### config.mk
export PLATFORM = asap7
export DESIGN_NAME = board_io_ctrl_flat
export DESIGN_NICKNAME = d
export VERILOG_FILES = /design/src/rtl/board_io_ctrl_if.sv /design/src/rtl/board_io_ctrl.sv /design/src/flat_wrapper.sv
export SDC_FILE = /design/constraint.sdc
export NUM_CORES = 1
export LEC_CHECK = 0
export BUFFER_PORTS_ARGS = -buffer_cell BUFx3_ASAP7_75t_R
export CORE_AREA = 1 1 17.8 18
export CORNER = BC
export DETAILED_ROUTE_END_ITERATION = 16
export DIE_AREA = 0 0 18.8 19
export PLACE_DENSITY = 0.77
export SYNTH_ARGS = -nofsm -noshare
export SYNTH_HDL_FRONTEND = slang
export SYNTH_SLANG_ARGS = --single-unit
### constraint.sdc
# times in ps, capacitances in fF
create_clock -name clk -period 850 [get_ports clk]
set_input_delay 212.5 -clock clk [delete_from_list [all_inputs] [get_ports clk]]
set_output_delay 212.5 -clock clk [all_outputs]
set_load 2 [all_outputs]
### src/rtl/board_io_ctrl_if.sv
// Avalon-MM slave bus for the board I/O register block: word address,
// read/write strobes, and registered read data with its qualifier.
interface board_io_ctrl_if;
    logic [2:0]  address;
    logic        read;
    logic        write;
    logic [31:0] writedata;
    logic [31:0] readdata;
    logic        readdatavalid;

    modport master (
        output address, read, write, writedata,
        input  readdata, readdatavalid
    );

    modport slave (
        input  address, read, write, writedata,
        output readdata, readdatavalid
    );
endinterface

### src/rtl/board_io_ctrl.sv
// Board I/O register block: seven-segment digits, debounced pushbuttons with
// edge interrupt, synchronised switches and LEDs behind an Avalon-MM slave.
module board_io_ctrl #(
    parameter int NUM_DIGITS      = 6,
    parameter int NUM_KEYS        = 4,
    parameter int NUM_SW          = 10,
    parameter int NUM_LEDS        = 10,
    parameter int DEBOUNCE_CYCLES = 50000
) (
    input  logic                    clk,
    input  logic                    reset,
    board_io_ctrl_if.slave          avs,
    input  logic [NUM_KEYS-1:0]     key_n,
    input  logic [NUM_SW-1:0]       sw,
    output logic [7*NUM_DIGITS-1:0] hex,
    output logic [NUM_LEDS-1:0]     ledr,
    output logic                    irq
);

    localparam int CNT_W = $clog2(DEBOUNCE_CYCLES);
    localparam logic [CNT_W-1:0] CNT_MAX = CNT_W'(DEBOUNCE_CYCLES - 1);

    typedef enum logic [2:0] {
        A_HEX_DATA  = 3'd0,
        A_HEX_BLANK = 3'd1,
        A_KEY_STATE = 3'd2,
        A_KEY_EDGE  = 3'd3,
        A_SW_STATE  = 3'd4,
        A_LEDR      = 3'd5,
        A_IRQ_MASK  = 3'd6,
        A_RESERVED  = 3'd7
    } reg_addr_e;

    reg_addr_e                addr;
    logic [4*NUM_DIGITS-1:0]  hex_data;
    logic [NUM_DIGITS-1:0]    hex_blank;
    logic [NUM_KEYS-1:0]      irq_mask;
    logic [NUM_KEYS-1:0]      key_edge;
    logic [NUM_KEYS-1:0]      key_meta;
    logic [NUM_KEYS-1:0]      key_sync;
    logic [NUM_KEYS-1:0]      key_db;
    logic [NUM_KEYS-1:0]      key_done;
    logic [NUM_KEYS-1:0]      key_rise;
    logic [NUM_KEYS-1:0]      edge_clr;
    logic [CNT_W-1:0]         key_cnt [NUM_KEYS];
    logic [NUM_SW-1:0]        sw_meta;
    logic [NUM_SW-1:0]        sw_sync;
    logic [31:0]              rd_mux;
    logic [7*NUM_DIGITS-1:0]  hex_next;
    logic                     unused_wdata;

    assign addr         = reg_addr_e'(avs.address);
    assign unused_wdata = ^avs.writedata;

    function automatic logic [6:0] seg_glyph(input logic [3:0] nib);
        logic [6:0] g;
        g = 7'h7F;
        case (nib)
            4'h0: g = 7'h40;
            4'h1: g = 7'h79;
            4'h2: g = 7'h24;
            4'h3: g = 7'h30;
            4'h4: g = 7'h19;
            4'h5: g = 7'h12;
            4'h6: g = 7'h02;
            4'h7: g = 7'h78;
            4'h8: g = 7'h00;
            4'h9: g = 7'h10;
            4'hA: g = 7'h08;
            4'hB: g = 7'h03;
            4'hC: g = 7'h46;
            4'hD: g = 7'h21;
            4'hE: g = 7'h06;
            4'hF: g = 7'h0E;
            default: g = 7'h7F;
        endcase
        return g;
    endfunction

    // Key path carries "pressed" so a cleared synchroniser means released.
    always_ff @(posedge clk or posedge reset) begin
        if (reset) begin
            key_meta <= '0;
            key_sync <= '0;
            sw_meta  <= '0;
            sw_sync  <= '0;
        end else begin
            key_meta <= ~key_n;
            key_sync <= key_meta;
            sw_meta  <= sw;
            sw_sync  <= sw_meta;
        end
    end

    always_comb begin
        key_done = '0;
        for (int unsigned i = 0; i < NUM_KEYS; i++) begin
            key_done[i] = (key_sync[i] != key_db[i]) && (key_cnt[i] == CNT_MAX);
        end
        key_rise = key_done & key_sync;
        edge_clr = (avs.write && addr == A_KEY_EDGE) ? avs.writedata[NUM_KEYS-1:0] : '0;
    end

    always_ff @(posedge clk or posedge reset) begin
        if (reset) begin
            key_db  <= '0;
            key_cnt <= '{default: '0};
        end else begin
            key_db <= key_db ^ key_done;
            for (int unsigned i = 0; i < NUM_KEYS; i++) begin
                if (key_sync[i] == key_db[i] || key_done[i]) begin
                    key_cnt[i] <= '0;
                end else begin
                    key_cnt[i] <= key_cnt[i] + CNT_W'(1);
                end
            end
        end
    end

    // Read mux sees pre-write register values, so read+write returns old data.
    always_comb begin
        rd_mux = '0;
        case (addr)
            A_HEX_DATA:  rd_mux[4*NUM_DIGITS-1:0] = hex_data;
            A_HEX_BLANK: rd_mux[NUM_DIGITS-1:0]   = hex_blank;
            A_KEY_STATE: rd_mux[NUM_KEYS-1:0]     = key_db;
            A_KEY_EDGE:  rd_mux[NUM_KEYS-1:0]     = key_edge;
            A_SW_STATE:  rd_mux[NUM_SW-1:0]       = sw_sync;
            A_LEDR:      rd_mux[NUM_LEDS-1:0]     = ledr;
            A_IRQ_MASK:  rd_mux[NUM_KEYS-1:0]     = irq_mask;
            A_RESERVED:  rd_mux = '0;
            default:     rd_mux = '0;
        endcase
    end

    always_ff @(posedge clk or posedge reset) begin
        if (reset) begin
            hex_data          <= '0;
            hex_blank         <= '1;
            ledr              <= '0;
            irq_mask          <= '0;
            key_edge          <= '0;
            avs.readdata      <= '0;
            avs.readdatavalid <= 1'b0;
            irq               <= 1'b0;
        end else begin
            if (avs.write && addr == A_HEX_DATA)  hex_data  <= avs.writedata[4*NUM_DIGITS-1:0];
            if (avs.write && addr == A_HEX_BLANK) hex_blank <= avs.writedata[NUM_DIGITS-1:0];
            if (avs.write && addr == A_LEDR)      ledr      <= avs.writedata[NUM_LEDS-1:0];
            if (avs.write && addr == A_IRQ_MASK)  irq_mask  <= avs.writedata[NUM_KEYS-1:0];
            // A fresh rising edge wins over a same-cycle write-1-to-clear.
            key_edge          <= (key_edge & ~edge_clr) | key_rise;
            avs.readdata      <= avs.read ? rd_mux : '0;
            avs.readdatavalid <= avs.read;
            irq               <= |(key_edge & irq_mask);
        end
    end

    always_comb begin
        hex_next = '0;
        for (int unsigned i = 0; i < NUM_DIGITS; i++) begin
            hex_next[7*i +: 7] = hex_blank[i] ? 7'h7F : seg_glyph(hex_data[4*i +: 4]);
        end
    end

    always_ff @(posedge clk or posedge reset) begin
        if (reset) begin
            hex <= '1;
        end else begin
            hex <= hex_next;
        end
    end

endmodule
### src/flat_wrapper.sv
// flat-port wrapper written by rule: the top's interface ports become plain ports
module board_io_ctrl_flat 
#(
    parameter int NUM_DIGITS      = 6,
    parameter int NUM_KEYS        = 4,
    parameter int NUM_SW          = 10,
    parameter int NUM_LEDS        = 10,
    parameter int DEBOUNCE_CYCLES = 50000
)
  (clk, reset, key_n, sw, hex, ledr, irq, avs_address, avs_read, avs_write, avs_writedata, avs_readdata, avs_readdatavalid);
  board_io_ctrl_if avs_i ();
  input  logic clk;
  input  logic reset;
  input  logic [NUM_KEYS-1:0] key_n;
  input  logic [NUM_SW-1:0] sw;
  output logic [7*NUM_DIGITS-1:0] hex;
  output logic [NUM_LEDS-1:0] ledr;
  output logic irq;
  input wire logic [$bits(avs_i.address)-1:0] avs_address;
  input wire logic [$bits(avs_i.read)-1:0] avs_read;
  input wire logic [$bits(avs_i.write)-1:0] avs_write;
  input wire logic [$bits(avs_i.writedata)-1:0] avs_writedata;
  output wire logic [$bits(avs_i.readdata)-1:0] avs_readdata;
  output wire logic [$bits(avs_i.readdatavalid)-1:0] avs_readdatavalid;
  assign avs_i.address = avs_address;
  assign avs_i.read = avs_read;
  assign avs_i.write = avs_write;
  assign avs_i.writedata = avs_writedata;
  assign avs_readdata = avs_i.readdata;
  assign avs_readdatavalid = avs_i.readdatavalid;
  board_io_ctrl #(.NUM_DIGITS(NUM_DIGITS), .NUM_KEYS(NUM_KEYS), .NUM_SW(NUM_SW), .NUM_LEDS(NUM_LEDS), .DEBOUNCE_CYCLES(DEBOUNCE_CYCLES)) u_core (.clk(clk), .reset(reset), .avs(avs_i), .key_n(key_n), .sw(sw), .hex(hex), .ledr(ledr), .irq(irq));
endmodule
==> impl_metrics.tcl, run 1 <==
set metrics [dict create \
    clock_latency_ps 71 \
    num_vias 10110 \
    m4WireLength_um 299 \
    pre_cts_slack_ps 371 \
    cts_max_level 1 \
    skew_ps 4.55 \
    finalCritPeriodShare_pct 49.4 \
    first_pass_iters 4 \
    routedLengthm2_um 948 \
    cts_setup_buffers 0 \
    worstMarginPinSlew_ps 231 \
    dp.cells 1419 \
    outcome "finished clean" \
    max-slew-margin-rel_pct 27.8 \
    synthTopCellsByArea "DFFASRHQNx1 53%, INVx1 4.7%, OA21x2 4.1%" \
    rsz0062_at_grt "false" \
    ctsLongestPathBuffers 3 \
    p_total_mw 0.913 \
    topRoutingLayerUsed "M5" \
    num-nets-final 1374 \
    die_x_um 18.8 \
    ys_seq_elements 212 \
    overflow 0 \
    worstSetupPathType "input port to register" \
    netlist_instances 1019 \
    crit_start "avs_address[0]" \
    netlist_area_sq_um 153 \
    wl_per_cell_um 1.86 \
    grt_pass1_vias 9222 \
    powerDensity_nw_per_um2 5150 \
    min_path_type "register to register" \
    diodes 0 \
    yosysTopAreaCellShare_pct 52.6 \
    drive_gt1_share_pct 26.8 \
    reg2reg_to "u_core.key_cnt[30]" \
    crit_arrival_ps 473 \
    ctsResizeCount 0 \
    critPathRequiredTime_ps 903 \
    final_cells 1458 \
    fmax_mhz 2380 \
    routed_via_density 6.93 \
    die_area_sq_um 357 \
    start_util_pct 54.5 \
    critical_path.reg2reg.startpoint "u_core.key_cnt[16]" \
    route.detailed.drc 0 \
    cts_root_buf "BUFx4" \
    ir_drop_uv 1440 \
    maxCapViolCount 0 \
    yosysTopAreaCell "DFFASRHQNx1" \
    synth-warning-count 1 \
    setup_viol 0 \
    port_buffers 122 \
    avgSynthCellArea_sq_um 0.150 \
    design_area_sq_um 177 \
    cp_slowest_stage_delay_ps 95 \
    crit_path_max_fanout 45 \
    dp_hpwl_um 1960 \
    tritoncts "done" \
    grt_max_degree 99 \
    io_pins 139 \
    critPathCaptureType "register" \
    cp_slowest_cell "NAND2x1" \
    fin_ws_ps 430 \
    antenna_left 0 \
    fillers 1443 \
    rows 62 \
    die-height_um 19 \
    postCtsHoldBufs 0 \
    syn_to_final_growth_pct 16.1 \
    maxSlewViolCount 0 \
    dpl_cell_area_sq_um 172 \
    synth_seq_area_share_pct 52.6 \
    grt_pass1_wl_um 4390 \
    grtUsageTotal_pct 9.17 \
    cts_sinks 212 \
    cts_buffers 24 \
    drtIter0Drc 259 \
    place_congestion 0.550 \
    worst_r2r_path_depth 4 \
    fin_crit_ps 420 \
    fin_tns_setup_ps 0 \
    wl_m3_um 1380 \
    coreArea_sq_um 280 \
    endpoint "u_core.hex_data[20]" \
    startpoint_type "input port" \
    p_leak_nw 83.1 \
    hold_violations 0 \
    crit_chain "BUFx3 > INVx1 > AND2x2 > NAND2x1 > OA21x2" \
    ys_types 34 \
    clkTransAtPathRegs_ps 12 \
    routed_wl_um 2710 \
    r2r_setup_slack_ps 609 \
]
## metrics by stage
stage                     utilization [%]  hold WS [ps]
after floorplan                         -          30.8
after global placement               61.2          31.0
after detailed placement             61.2          31.3
after CTS                            63.2          29.5
after global routing                 63.2          30.2
final                                63.2          29.6
## logic make-up (layout without fill, tap and decap cells)
family	Yosys count	after routing	synth area share, %
flops	212	212	52.6
buf+inv	229	326	8.09
compound gates	213	213	15.4
simple gates	332	332	20.6
other cells	2	220	0.0573
fa+ha+maj	6	6	0.516
xor+xnor	25	25	2.63
## cell usage after synthesis
cell type	n
DFFASRHQNx1	212
INVx1	163
AO21x1	66
AND3x1	63
OA21x2	62
BUFx2	56
NAND2x1	56
OR3x1	52
AND2x2	45
OR4x1	40
AO221x1	33
NOR2x1	25
OAI21x1	19
XOR2x2	18
AND2x4	17
OA211x2	16
AND3x2	11
OR2x2	8
AO32x1	7
NOR3x1	7
XNOR2x2	7
MAJx2	6
BUFx3	5
BUFx6f	4
OR5x1	4
AND4x1	3
AOI21x1	3
AOI221x1	3
OA31x2	3
BUFx4f	1
OAI22x1	1
OR4x2	1
TIEHIx1	1
TIELOx1	1
## flip-flops by register name, indices dropped and copies added (netlist names)
name,count
u_core.sw_meta,10
u_core.ledr,10
u_core.key_sync,4
u_core.key_edge,4
u_core.avs.readdatavalid,1
u_core.avs.readdata,24
u_core.hex_data,24
u_core.key_meta,4
u_core.hex,42
u_core.key_db,4
u_core.sw_sync,10
u_core.irq,1
u_core.irq_mask,4
u_core.hex_blank,6
u_core.key_cnt,64
## worst min-delay path by stage
stage                        from                 end  cells past startpoint
3_3_place_gp    u_core.sw_meta[4]   u_core.sw_sync[4]                      1
4_1_cts        u_core.key_meta[1]  u_core.key_sync[1]                      1
6_report       u_core.key_meta[1]  u_core.key_sync[1]                      1
2_1_floorplan  u_core.key_meta[0]  u_core.key_sync[0]                      1
3_5_place_dp    u_core.sw_meta[4]   u_core.sw_sync[4]                      1
5_1_grt         u_core.sw_meta[5]   u_core.sw_sync[5]                      1
## where the power goes
part | internal (mW) | switching (mW) | total [mW]
registers | 0.337 | 0.0432 | 0.380
logic | 0.131 | 0.114 | 0.245
clock network | 0.165 | 0.123 | 0.288
## cell type report
class | count | area, sq um | share of cell area (%)
multi-input cells | 576 | 59.9 | 33.8
well taps | 124 | 3.62 | 2.04
flip-flops and latches | 212 | 80.4 | 45.4
tie cells | 220 | 9.62 | 5.43
clock buffers | 39 | 5.69 | 3.21
inverters | 163 | 7.16 | 4.04
repair buffers | 124 | 10.9 | 6.15
## per-layer routing
layer  up-vias  track usage (%)
M6           0                0
M3         591             18.7
M2        5647             22.2
M7           -                0
M5           0             2.04
M4          93             2.20
M1        3779                -
## placed cells by master (no fill, tap or decap), drive strengths merged
cell,synthesis,routed
OR5,4,4
XNOR2,7,7
AND2,62,62
TIELO,1,8
OR2,8,8
AO221,33,33
NOR2,25,25
OR3,52,52
TIEHI,1,212
OA21,62,62
AOI21,3,3
NAND2,56,56
BUF,66,163
INV,163,163
XOR2,18,18
OA31,3,3
OAI22,1,1
AND3,74,74
DFFASRHQN,212,212
MAJ,6,6
OA211,16,16
NOR3,7,7
AO32,7,7
OR4,41,41
AO21,66,66
AOI221,3,3
AND4,3,3
OAI21,19,19
## worst max-delay path: cells and delay by family
family	cells	cell delay [ps]
and+or+nand+nor	2	157
buffers and inverters	2	51
AOI/OAI and AO/OA	1	32
(Power assumes the default switching activity.)
==> inputs of run 2 (changes only) <==
Settings changed: ABC_AREA set to 1, CORE_AREA 1 1 17.8 18 to 1 1 18.6 18.8, DIE_AREA 0 0 18.8 19 to 0 0 19.6 19.8, PLACE_DENSITY 0.77 to 0.76.
Clock period 850 ps to 436 ps, I/O delays scaled along.
==> impl_metrics.tcl, run 2 <==
set metrics [dict create \
    powerDensity_nw_per_um2 10100 \
    grtUsageTotal_pct 9.10 \
    overflow 0 \
    ctsResizeCount 0 \
    synth-simple-area-share_pct 26.6 \
    num-nets-final 1571 \
    crit_arrival_ps 147 \
    cts_setup_buffers 0 \
    power_frac_comb_pct 28.1 \
    max-slew-margin-rel_pct 40.6 \
    maxSlewViolCount 0 \
    cts_max_level 1 \
    fin_util_pct 63.0 \
    ir_drop_uv 2740 \
    crit_buf_inv 2 \
    grt_pass1_wl_um 4720 \
    avgSynthCellArea_sq_um 0.139 \
    wl_m3_um 1410 \
    netlist_area_sq_um 167 \
    r2r_setup_slack_ps 225 \
    synth-warning-count 1 \
    setup_viol 0 \
    finalCritPeriodShare_pct 58.6 \
    synth_comb_area_leader "simple AND/OR/NAND/NOR gates" \
    die-height_um 19.8 \
    clkTransAtPathRegs_ps 12 \
    io_pins 139 \
    dp.cells 1621 \
    fillers 1670 \
    p_clk_share_pct 33.2 \
    post-synth-top-count-cell "DFFASRHQNx1" \
    hold_start "u_core.key_meta[0]" \
    reg2reg_to "u_core.key_cnt[63]" \
    critical_path.reg2reg.startpoint "u_core.key_cnt[48]" \
    fmax_mhz 3910 \
    min_delay_worst_endpoint "u_core.key_sync[0]" \
    antenna_left 0 \
    outcome "finished clean" \
    drtIter0Drc 234 \
    routedLengthm2_um 1050 \
    crit_path_max_fanout 3 \
    synth_compound_area_share_pct 14.0 \
    wl_per_cell_um 1.72 \
    clock_latency_ps 73 \
    coreArea_sq_um 308 \
    routed_wl_um 2870 \
    p_total_mw 1.97 \
    dp_hpwl_um 2160 \
    worstHoldPathCells 1 \
    yosysTopAreaCell "DFFASRHQNx1" \
    synth_commonest_cells "212 x DFFASRHQNx1, 209 x INVx1, 168 x NOR2x1" \
    m4WireLength_um 304 \
    seq_power_share_pct 38.7 \
    largest_reg_flops 64 \
    fin_tns_setup_ps 0 \
    ctsLongestPathBuffers 3 \
    cp_slowest_stage_delay_ps 40 \
    die_area_sq_um 388 \
    cts_buffers 25 \
    fin_crit_ps 256 \
    final_cell_mix "212 x DFFASRHQNx1, 212 x TIEHIx1, 208 x INVx1" \
    p_sw_mw 0.639 \
    diodes 0 \
    ys_types 38 \
    route.detailed.drc 0 \
    maxCapViolCount 0 \
    syn_to_final_growth_pct 16.4 \
    netlist_instances 1197 \
    routed_via_density 6.35 \
    p_leak_nw 88.4 \
    grt_pass1_vias 9810 \
    synth_seq_area_share_pct 48.2 \
    synthFlopType "DFFASRHQNx1" \
    hold_violations 0 \
    num_vias 10571 \
    synth-xor-area-share_pct 2.60 \
    port_buffers 122 \
    final_cells 1664 \
    top_register "u_core.key_cnt" \
    ys_seq_elements 212 \
    rows 65 \
    synthAdderAreaFrac_pct 0 \
    async_flop_share_pct 100 \
    synthTopCellsByArea "DFFASRHQNx1 48%, NOR2x1 8.8%, NAND2x1 6.9%" \
    yosysTopAreaCellShare_pct 48.2 \
    crit_start "u_core.ledr[5]" \
    die_x_um 19.6 \
    p_sw_share_pct 32.5 \
    startpoint_type "register" \
    worst_r2r_path_depth 6 \
    critPathCaptureType "primary output" \
    rsz0062_at_grt "false" \
    postCtsHoldBufs 0 \
    cts_root_buf "BUFx4" \
    crit_chain "INVx1 > BUFx3" \
    register_area_sq_um 80.4 \
    start_util_pct 54.1 \
    worstMarginPinSlew_ps 190 \
    top_regs "u_core.key_cnt (64), u_core.hex (42)" \
    power.internal_mw 1.33 \
    skew_ps 5.45 \
    critPathRequiredTime_ps 327 \
    multiInputGateArea_sq_um 71.9 \
    first_pass_iters 5 \
    drive_gt1_share_pct 19.6 \
    tritoncts "done" \
    grt_max_degree 65 \
    place_congestion 0.553 \
    critical-path-top-delay-family "flip-flops" \
    min_path_type "register to register" \
    worstSetupPathType "register to primary output" \
    cp_slowest_cell "DFFASRHQNx1" \
    cts_sinks 212 \
]
run 2: power by group through the flow:
stage	sequential (mW)	combinational (mW)	clock, mW
2_1_floorplan	0.731	0.458	0
3_3_place_gp	0.771	0.550	0
3_5_place_dp	0.772	0.554	0
4_1_cts	0.760	0.555	0.660
5_1_grt	0.766	0.581	0.683
6_report	0.760	0.552	0.653
run 2: layout make-up:
cell class	count	share of cell area, %
Timing Repair Buffer	130	5.95
Tie cell	220	4.96
Inverter	216	4.98
Sequential cell	212	41.4
Clock inverter	2	0.218
Multi-Input combinational cell	713	37.1
Clock buffer	41	3.42
Tap cell	130	1.95
run 2: worst register-to-register path, stage by stage, from the launching register on:
cell and delay, ps:
DFFASRHQNx1 53, NOR2x2 18, NAND2x2 22, NOR2x1 18, AOI21x1 41, INVx2 29, AOI21x1 14
run 2: stage by stage:
step                hold WS [ps]  instance area [sq um]  setup WS, ps
global route                28.7                    194           173
global placement            31.0                    187           157
detailed placement          31.5                    187           155
floorplan                   30.8                    176          22.1
CTS                         29.6                    194           178
finish                      30.0                    194           180
run 2: routing by layer:
metal / GRT usage, % / part of all wire, %
M2: 21.2 / 37
M3: 18.8 / 49
M4: 2.51 / 11
M5: 2.22 / 3.4
M6: 0 / 0
M7: 0 / 0
run 2: worst max path at each step:
stage,to,slack [ps],cells past startpoint
2_1_floorplan,u_core.hex[0],22,1
4_1_cts,ledr[5],178,2
6_report,ledr[5],180,2
3_3_place_gp,u_core.hex_data[13],157,6
3_5_place_dp,u_core.hex_data[10],155,5
5_1_grt,ledr[5],173,2
run 2: logic make-up (layout without fill, tap and decap cells):
kind of cell              count (synthesis)  in the layout
and+or+nand+nor                         467            467
xor gates and xnor gates                 27             27
AOI/OAI and AO/OA                       219            219
buffers and inverters                   270            389
other                                     2            220
DFF                                     212            212
